<file path="config.mk">
export PLATFORM = asap7
export DESIGN_NAME = adder_4_bit
export DESIGN_NICKNAME = d
export VERILOG_FILES = /design/src/rtl/adder_4_bit_pkg.sv /design/src/rtl/adder_4_bit_full_adder.sv /design/src/rtl/adder_4_bit.sv
export SDC_FILE = /design/constraint.sdc
export NUM_CORES = 1
export LEC_CHECK = 0
export ABC_AREA = 1
export BUFFER_PORTS_ARGS = -buffer_cell BUFx2_ASAP7_75t_R
export CORE_MARGIN = 1.5
export CORE_UTILIZATION = 30
export CORNER = BC
export DETAILED_ROUTE_END_ITERATION = 7
export PLACE_DENSITY = 0.64
export RECOVER_POWER = 100
export REMOVE_ABC_BUFFERS = 1
export SYNTH_ARGS = -nofsm -noshare
export SYNTH_HDL_FRONTEND = slang
export SYNTH_HIERARCHICAL = 1
export SYNTH_MINIMUM_KEEP_SIZE = 0
export SYNTH_SLANG_ARGS = --single-unit
export TNS_END_PERCENT = 1
</file>
<file path="constraint.sdc">
# times in ps, capacitances in fF
create_clock -name clk -period 410 [get_ports clk]
set_input_delay 61.5 -clock clk [delete_from_list [all_inputs] [get_ports clk]]
set_output_delay 61.5 -clock clk [all_outputs]
set_load 1 [all_outputs]
</file>
<file path="src/rtl/adder_4_bit_pkg.sv">
// Shared definitions for the 4-bit ripple-carry adder slice.
//   WIDTH     : operand width (fixed at 4)
//   result_t  : bundle of the combinational adder result (sum, cout, ovf)
//   is_zero() : helper used to derive the registered zero flag
package adder_4_bit_pkg;

  localparam int WIDTH = 4;

  typedef struct packed {
    logic [WIDTH-1:0] sum;
    logic             cout;
    logic             ovf;
  } result_t;

  function automatic logic is_zero(input logic [WIDTH-1:0] value);
    return (value == '0);
  endfunction

endpackage

</file>
<file path="src/rtl/adder_4_bit_full_adder.sv">
// One-bit full adder, the cell of the ripple chain.
//   a, b, cin : addend bits and carry in
//   s         : sum bit
//   cout      : carry out
module full_adder (
  input  logic a,
  input  logic b,
  input  logic cin,
  output logic s,
  output logic cout
);

  logic p;

  // Propagate term is shared by the sum and the carry.
  assign p    = a ^ b;
  assign s    = p ^ cin;
  assign cout = (a & b) | (cin & p);

endmodule

</file>
<file path="src/rtl/adder_4_bit.sv">
// 4-bit ripple-carry adder with a combinational result and a one-cycle
// registered copy.
//   A, B      : operands (unsigned; two's complement for Ovf)
//   Cin       : carry in
//   Sum, Cout : combinational A+B+Cin, bits [3:0] and bit 4
//   clk, rst  : clock and asynchronous active-high reset of the register stage
//   in_valid  : capture enable for the register stage
//   Ovf       : combinational two's-complement overflow
//   sum_q, cout_q, ovf_q, zero_q, out_valid : registered results
// The first five ports come first so positional hookup of just the
// combinational adder works with the rest left open.
module adder_4_bit
  import adder_4_bit_pkg::*;
(
  input  logic [WIDTH-1:0] A,
  input  logic [WIDTH-1:0] B,
  input  logic             Cin,
  output logic [WIDTH-1:0] Sum,
  output logic             Cout,
  input  logic             clk,
  input  logic             rst,
  input  logic             in_valid,
  output logic             Ovf,
  output logic [WIDTH-1:0] sum_q,
  output logic             cout_q,
  output logic             ovf_q,
  output logic             zero_q,
  output logic             out_valid
);

  // carry[i] is the carry into bit i; carry[WIDTH] is the carry out.
  logic [WIDTH:0] carry;
  result_t        res;

  assign carry[0] = Cin;

  for (genvar i = 0; i < WIDTH; i++) begin : g_ripple
    full_adder u_fa (
      .a    (A[i]),
      .b    (B[i]),
      .cin  (carry[i]),
      .s    (res.sum[i]),
      .cout (carry[i+1])
    );
  end

  // Signed overflow: carry into the sign bit disagrees with carry out of it.
  assign res.cout = carry[WIDTH];
  assign res.ovf  = carry[WIDTH-1] ^ carry[WIDTH];

  assign Sum  = res.sum;
  assign Cout = res.cout;
  assign Ovf  = res.ovf;

  // NOTE: state is updated with non-blocking assignments so every flop
  // samples the pre-edge values; blocking here would create ordering races.
  always_ff @(posedge clk or posedge rst) begin
    if (rst) begin
      sum_q     <= '0;
      cout_q    <= 1'b0;
      ovf_q     <= 1'b0;
      zero_q    <= 1'b0;
      out_valid <= 1'b0;
    end else begin
      out_valid <= in_valid;
      // Results hold while in_valid is low; only out_valid drops.
      if (in_valid) begin
        sum_q  <= res.sum;
        cout_q <= res.cout;
        ovf_q  <= res.ovf;
        zero_q <= is_zero(res.sum);
      end
    end
  end

endmodule

</file>
==> results of run 1 <==
[sequential cells by signal (all words and copies together), names as in the netlist]
signal / count
cout_q: 1
out_valid: 1
ovf_q: 1
sum_q: 4
zero_q: 1
[synthesized netlist by cell type]
cell type                count
INVx1_ASAP7_75t_R           12
OAI21x1_ASAP7_75t_R          1
NAND2x1_ASAP7_75t_R          2
BUFx6f_ASAP7_75t_R           1
AO21x2_ASAP7_75t_R           3
DFFASRHQNx1_ASAP7_75t_R      8
INVx3_ASAP7_75t_R            8
TIEHIx1_ASAP7_75t_R          1
AOI21x1_ASAP7_75t_R          1
XNOR2x2_ASAP7_75t_R          1
FAx1_ASAP7_75t_R             4
OA21x2_ASAP7_75t_R           1
AO21x1_ASAP7_75t_R           1
OR2x4_ASAP7_75t_R            1
NOR2x1_ASAP7_75t_R           6
[per-stage QoR]
stage	total power, mW	util
after floorplan	0.0555	-
after global placement	0.0704	0.451
after detailed placement	0.0707	0.451
after CTS	0.0901	0.461
after global routing	0.0924	0.461
final	0.0886	0.461
[cell families after synthesis]
group                      Yosys count  synth area share
and+or+nand+nor                      9             0.119
buffers and inverters               21             0.183
other                                1           0.00638
xor gates and xnor gates             1            0.0234
AOI/OAI and AO/OA                    7             0.106
adders and majority gates            4             0.119
DFF                                  8             0.443
[worst reg2reg max path: cells and delay by family (launching register included)]
| family | cells | stage delay, ps |
|---|---|---|
| AOI/OAI and AO/OA | 1 | 6 |
| DFF | 1 | 43 |
| and+or+nand+nor | 1 | 26 |
[cell usage in the layout (no fill, tap or decap), types with 2 or more instances in the layout]
cell type	count
BUFx2_ASAP7_75t_R	28
INVx1_ASAP7_75t_R	12
DFFASRHQNx1_ASAP7_75t_R	8
TIEHIx1_ASAP7_75t_R	8
INVx3_ASAP7_75t_R	8
NOR2x1_ASAP7_75t_R	6
FAx1_ASAP7_75t_R	4
AO21x2_ASAP7_75t_R	3
NAND2x1_ASAP7_75t_R	2
[per-layer routing]
metal  wire length, um  up-vias  share of wire
M3                  48       34           0.39
M1                   -      190              -
M5                  14        0           0.11
M7                   0        -              0
M4                  20       13           0.16
M2                  40      240           0.32
M6                   0        0              0
[power by group through the flow]
stage / logic, mW / registers, mW / clock network [mW]
global route: 0.0398 / 0.0321 / 0.0205
floorplan: 0.0234 / 0.0321 / 0
finish: 0.0376 / 0.0318 / 0.0192
global placement: 0.0382 / 0.0323 / 0
CTS: 0.0384 / 0.0319 / 0.0197
detailed placement: 0.0384 / 0.0324 / 0
[layout make-up]
class,count,share of cell area
Clock buffer,3,0.0218
Inverter,20,0.110
Multi-Input combinational cell,21,0.251
Sequential cell,8,0.302
Tap cell,34,0.0987
Tie cell,8,0.0348
Timing Repair Buffer,25,0.181
[how the worst max path moves through the flow]
stage / slack (ps) / cells past startpoint / end
global route: 98 / 12 / Ovf
finish: 106 / 12 / Ovf
global placement: 107 / 12 / Ovf
detailed placement: 105 / 12 / Ovf
CTS: 105 / 12 / Ovf
floorplan: 137 / 10 / Ovf
==> results.txt, run 1 <==
----------------------------------------------------
[Clock network]
  Number of buffers added for setup after CTS ... 0
  Worst-path clk slew ... about 11 ps
  Count of hold buffers inserted by post-cts repair ... 0
  Clock tree from TritonCTS ... done
  Buffer levels on the longest clock path ... 2
  H-tree levels ... 1
  Number of sinks driven by the clock tree ... 8
  Root buf cell ... BUFx2_ASAP7_75t_R
  Total of cells resized after clock tree synthesis ... 0
  Clock latency reported for the late side of the worst-skew pair ... 27 ps
  Number of buffers inserted during clock tree synthesis ... 3

[Timing]
  Remaining max-slew budget at the tightest pin ... 0.854
  Actual transition at the worst max-transition pin ... approximately 47 ps
  Number of failing hold endpoints at the final stage ... 0
  Setup ws final ... around 110 ps
  Total count of max-transition violations in the final report ... 0
  Max Clock Skew ... 0 ps
  Hold_ws ... around 43 ps
  Final worst path period need ... just over 300 ps
  Final worst path period share ... 0.740
  Final setup violation count ... 0
  Unrepaired setup endpoints after global routing ... false
  Setup TNS ... 0 ps
  Highest attainable clock frequency ... roughly 3.3 GHz

[GRT]
  Largest net degree at the start of global routing ... 15
  Aggregate global-route resource usage ... 0.0278
  M4 Resource Use GR ... 0.0229
  Remaining global-route overflow ... 0
  Wire length of the first global-routing pass ... a little over 200 um
  GR M3 Demand/Resource ... 0.0448
  GRT Max-Usage Layer ... M2
  M2 Use GR ... 0.0476
  Vias in the first global route ... around 470

[Power and ir drop]
  Clock power frac ... 0.217
  Share of power burned in registers ... 0.359
  Combinational fraction of design power ... 0.424
  Worst voltage drop across the vdd grid ... ~0.0026 V
  Net switching fraction of the power ... 0.350
  Leakage ... between 4 and 5 nW
  Total power density per cell area ... slightly below 9000 nW/um2
  Power Internal ... around 0.058 mW
  Total net switching power ... about 0.031 mW

[Placement]
  Buffers on Ports ... 25
  RePlAce Congestion ... slightly below 0.5
  Pre-CTS WS ... approximately 110 ps
  Post-DP HPWL ... 114 um
  Placed Cells ... 116
  Dpl cell area ... just under 10 um2

[Worst setup path]
  Critical Path AT ... around 240 ps
  Critical path data required time ... 349 ps
  Beginning of the worst register-to-register path ... zero_q$_DFFE_PP0P_
  Family of cells with the greatest summed delay on the critical path ... adder cells
  Buf+Inv Stages, Crit Path ... 7
  Destination of the worst register-to-register timing path ... zero_q$_DFFE_PP0P_
  Launching instance or port of the critical path ... B[0]
  Reg2Reg Depth ... 2
  Crit path launch type ... input pin
  Type of the worst setup path ... input pin to output port
  Sequence of cells on the critical path ... BUFx2 -> FAx1 -> INVx3 -> FAx1 -> INVx3 -> FAx1 -> INVx3 -> FAx1 -> INVx3 -> XNOR2x2 -> INVx1 -> BUFx2
  Cell with the biggest individual delay on the critical path ... FAx1_ASAP7_75t_R
  Delay of the slowest cell on the worst path ... ~23 ps
  Nature of the critical path endpoint ... output port
  Maximum fanout encountered on the critical timing path ... 3
  Setup slack of the worst register-to-register path ... 323 ps

[Floorplanning]
  Row count ... 17
  Die Span X ... 7.78 um
  Die boundary height ... approximately 7.8 um
  Placeable core region ... approximately 22 um2
  Total Die Area ... ~60 um2
  Starting density of the core ... 0.314
  Top-level port count ... 26

[Finish]
  Syn-to-layout area delta ... 46.6%
  Sequential cell area in the final layout ... slightly above 3 um2
  Ratio of cells with drive above 1 in the final layout ... 0.494
  Final nets ... roughly 100
  Number of fill cells in the layout ... between 100 and 150
  Number of antenna cells inserted ... 0
  Final instance area ... around 10 um2
  Combined area of the multi-input logic cells ... roughly 2.5 um2
  Post-route non-filler standard cell count ... around 120

[Synth]
  Cell area after technology mapping ... approximately 6.9 um2
  Yosys top cell by area ... DFFASRHQNx1_ASAP7_75t_R
  Mean post-synth cell area ... 0.134 um2
  Fraction of synthesized cell area taken by the top area cell type ... 0.443
  Number of standard cells after synthesis ... roughly 50
  Register area share after synthesis ... 0.443
  Count of different cell masters after synthesis ... 15
  Area contributors post-synth ... DFFASRHQNx1_ASAP7_75t_R (44%), FAx1_ASAP7_75t_R (12%), INVx3_ASAP7_75t_R (8.5%), INVx1_ASAP7_75t_R (7.7%), NOR2x1_ASAP7_75t_R (7.7%)
  Total of warnings raised by yosys ... 36
  Flip-flop and latch count after synthesis ... 8

[Worst hold path]
  Worst hold path type ... input pin to async pin

[Run]
  Max-Cap Viols ... 0

[Routing]
  1st-iter DRT viols ... 19
  Number of nets still failing antenna checks after routing ... 0
  Length of the first detailed-routing pass in iterations ... 2
  Vias per cell ... between 4 and 5
  Vias ... approximately 480
  Drt wl/cell ... ~1.0 um
  Number of remaining DRC errors ... 0
  Routed wire length ... between 100 and 150 um

[Outcome]
  Outcome ... completed

----------------------------------------------------
No activity file was read; power rests on OpenSTA's default activity.
==> run 2: changes to the inputs <==
--- a/config.mk
+++ b/config.mk
@@ -11,7 +11,7 @@
 export CORE_UTILIZATION = 30
 export CORNER = BC
 export DETAILED_ROUTE_END_ITERATION = 7
-export PLACE_DENSITY = 0.64
+export PLACE_DENSITY = 0.66
 export RECOVER_POWER = 100
 export REMOVE_ABC_BUFFERS = 1
 export SYNTH_ARGS = -nofsm -noshare
==> constraint.sdc (replaced) <==
# times in ps, capacitances in fF
create_clock -name clk -period 265 [get_ports clk]
set_input_delay 39.75 -clock clk [delete_from_list [all_inputs] [get_ports clk]]
set_output_delay 39.75 -clock clk [all_outputs]
set_load 1 [all_outputs]
==> results.txt, run 2 (synthesis gave the netlist of run 1 again) <==
----------------------------------------------------
[Floorplanning]
  Starting density of the core ... 0.314 (unchanged)
  Top-level port count ... 26 (unchanged)
  Row count ... 17 (unchanged)
  Total Die Area ... 60.5 um2 (unchanged)
  Die boundary height ... 7.78 um (unchanged)
  Die Span X ... 7.78 um (unchanged)
  Placeable core region ... 21.8 um2 (unchanged)

[Finish]
  Max FFs per register ... 4 (unchanged)
  Commonest non-fill, non-tap cell in the layout ... BUFx2_ASAP7_75t_R (unchanged)
  Most frequent cells in the layout ... BUFx2_ASAP7_75t_R (25), INVx1_ASAP7_75t_R (11), DFFASRHQNx1_ASAP7_75t_R (8), TIEHIx1_ASAP7_75t_R (8), INVx3_ASAP7_75t_R (8) (was BUFx2_ASAP7_75t_R (28), INVx1_ASAP7_75t_R (12), DFFASRHQNx1_ASAP7_75t_R (8), TIEHIx1_ASAP7_75t_R (8), INVx3_ASAP7_75t_R (8))
  Combined area of the multi-input logic cells ... 2.52 um2 (unchanged)
  Register with the most flip-flops ... sum_q (unchanged)
  Post-route core utilization ... 0.475 (was 0.461)
  Ratio of cells with drive above 1 in the final layout ... 0.517 (was 0.494)
  Sequential cell area in the final layout ... 3.03 um2 (unchanged)
  Final nets ... 105 (was 103)
  Syn-to-layout area delta ... 51.3% (was 46.6%)
  Post-route non-filler standard cell count ... 121 (was 119)
  Number of antenna cells inserted ... 0 (unchanged)
  Number of fill cells in the layout ... 123 (was 133)
  Final instance area ... 10.4 um2 (was 10.0 um2)

[Placement]
  Buffers on Ports ... 25 (unchanged)
  RePlAce Congestion ... 0.465 (was 0.498)
  Pre-CTS WS ... 2.93 ps (was 105 ps)
  Placed Cells ... 117 (was 116)
  Post-DP HPWL ... 118 um (was 114 um)
  Dpl cell area ... 9.91 um2 (was 9.83 um2)

[Timing]
  Setup ws final ... 7.11 ps (was 106 ps)
  Final setup violation count ... 0 (unchanged)
  Total count of max-transition violations in the final report ... 0 (unchanged)
  Number of failing hold endpoints at the final stage ... 0 (unchanged)
  Actual transition at the worst max-transition pin ... 48.9 ps (was 46.8 ps)
  Highest attainable clock frequency ... slightly below 4 GHz
  Setup TNS ... 0 ps (unchanged)
  Remaining max-slew budget at the tightest pin ... 0.847 (was 0.854)
  Max Clock Skew ... 0 ps (unchanged)
  Final worst path period need ... between 200 and 300 ps
  Final worst path period share ... 0.973
  Hold_ws ... 21.1 ps (was 42.9 ps)

[Routing]
  Routed wire length ... 130 um (was 124 um)
  1st-iter DRT viols ... 26 (was 19)
  M3 routed WL ... 55 um (was 48 um)
  Total M4 wirelength after detailed routing ... 21 um (was 20 um)
  Number of nets still failing antenna checks after routing ... 0 (unchanged)
  Number of remaining DRC errors ... 0 (unchanged)
  Post-route M2 wirelength ... 42 um (was 40 um)
  Vias per cell ... 3.96 (was 4.01)
  Length of the first detailed-routing pass in iterations ... 2 (unchanged)
  Drt wl/cell ... 1.07 um (was 1.04 um)
  Vias ... 479 (was 477)

[Run]
  Max-Cap Viols ... 0 (unchanged)

[Worst setup path]
  Type of the worst setup path ... input pin to output port (unchanged)
  Nature of the critical path endpoint ... output port (unchanged)
  Critical Path AT ... 218 ps (was 242 ps)
  Crit path launch type ... input pin (unchanged)
  Delay of the slowest cell on the worst path ... 24 ps (was 23 ps)
  Cell with the biggest individual delay on the critical path ... XNOR2x2_ASAP7_75t_R (was FAx1_ASAP7_75t_R)
  Launching instance or port of the critical path ... Cin (was B[0])
  Maximum fanout encountered on the critical timing path ... 3 (unchanged)
  Critical path data required time ... 225 ps (was 349 ps)
  Beginning of the worst register-to-register path ... zero_q$_DFFE_PP0P_ (unchanged)
  Sequence of cells on the critical path ... BUFx3 -> FAx1 -> INVx3 -> FAx1 -> INVx3 -> FAx1 -> INVx3 -> FAx1 -> INVx3 -> XNOR2x2 -> INVx2 -> BUFx3 (was BUFx2 -> FAx1 -> INVx3 -> FAx1 -> INVx3 -> FAx1 -> INVx3 -> FAx1 -> INVx3 -> XNOR2x2 -> INVx1 -> BUFx2)

[Power and ir drop]
  Leakage ... 4.82 nW (was 4.52 nW)
  Total power density per cell area ... 13700 nW/um2 (was 8820 nW/um2)
  Worst voltage drop across the vdd grid ... 0.00376 V (was 0.00256 V)
  Post-layout total power ... 0.142 mW (was 0.0886 mW)

[Clock network]
  H-tree levels ... 1 (unchanged)
  Worst-path clk slew ... 11 ps (about the same)
  Number of sinks driven by the clock tree ... 8 (unchanged)
  Buffer levels on the longest clock path ... 2 (unchanged)
  Clock latency reported for the late side of the worst-skew pair ... 27 ps (about the same)
  Root buf cell ... BUFx2_ASAP7_75t_R (unchanged)
  Clock tree from TritonCTS ... done (unchanged)
  Count of hold buffers inserted by post-cts repair ... 0 (unchanged)
  Number of buffers inserted during clock tree synthesis ... 3 (unchanged)

[GRT]
  Largest net degree at the start of global routing ... 15 (unchanged)
  Wire length of the first global-routing pass ... 213 um (was 204 um)
  Remaining global-route overflow ... 0 (unchanged)
  Aggregate global-route resource usage ... 0.0287 (was 0.0278)
  Vias in the first global route ... 493 (was 471)

[Worst hold path]
  Worst hold path type ... input pin to async pin (unchanged)

[Outcome]
  Outcome ... completed (unchanged)

----------------------------------------------------
run 2: cell count changes in the layout (fill, tap and decap cells not counted), sizes merged:
cell and delta:
BUF +2
run 2: layer usage:
metal  up-vias  part of all wire  GRT usage
M4          13              0.16     0.0222
M6           0                 0          0
M5           0             0.085     0.0183
M2         235              0.32     0.0532
M7           -                 0          0
M3          37              0.42     0.0496
M1         194                 -          -
run 2: worst max-delay path: cells and delay by family:
family	cells	cell delay, ps
fa+ha+maj	4	89
buf+inv	7	64
xor+xnor	1	24
run 2: final timing paths:
check | endpoint | slack (ps) | cells past startpoint
max | Ovf | 7 | 12
max reg2reg | zero_q$_DFFE_PP0P_ | 179 | 2
min | out_valid$_DFF_PP0_ | 21 | 2
min in group clk | out_valid$_DFF_PP0_ | 27 | 1
max in group asynchronous | sum_q[0]$_DFFE_PP0P_ | 234 | 2
min reg2reg | ovf_q$_DFFE_PP0P_ | 46 | 3
run 2: where the power goes:
part / switching [mW] / internal [mW] / leakage (nW)
Sequential: 0.00369 / 0.0455 / 0.929
Clock: 0.0152 / 0.0152 / 0.130
Combinational: 0.0307 / 0.0314 / 3.76
Total: 0.0495 / 0.0921 / 4.82
run 2: repair_timing:
action                     4_1_cts  5_1_grt
setup endpoints to repair        0        1
resized for setup                0        8
setup buffers                    0        1
run 2: final cells by class:
type,instances,share of cell area
Sequential cell,8,0.293
Multi-Input combinational cell,21,0.243
Timing Repair Buffer,27,0.205
Inverter,20,0.108
Tap cell,34,0.0956
Tie cell,8,0.0338
Clock buffer,3,0.0211
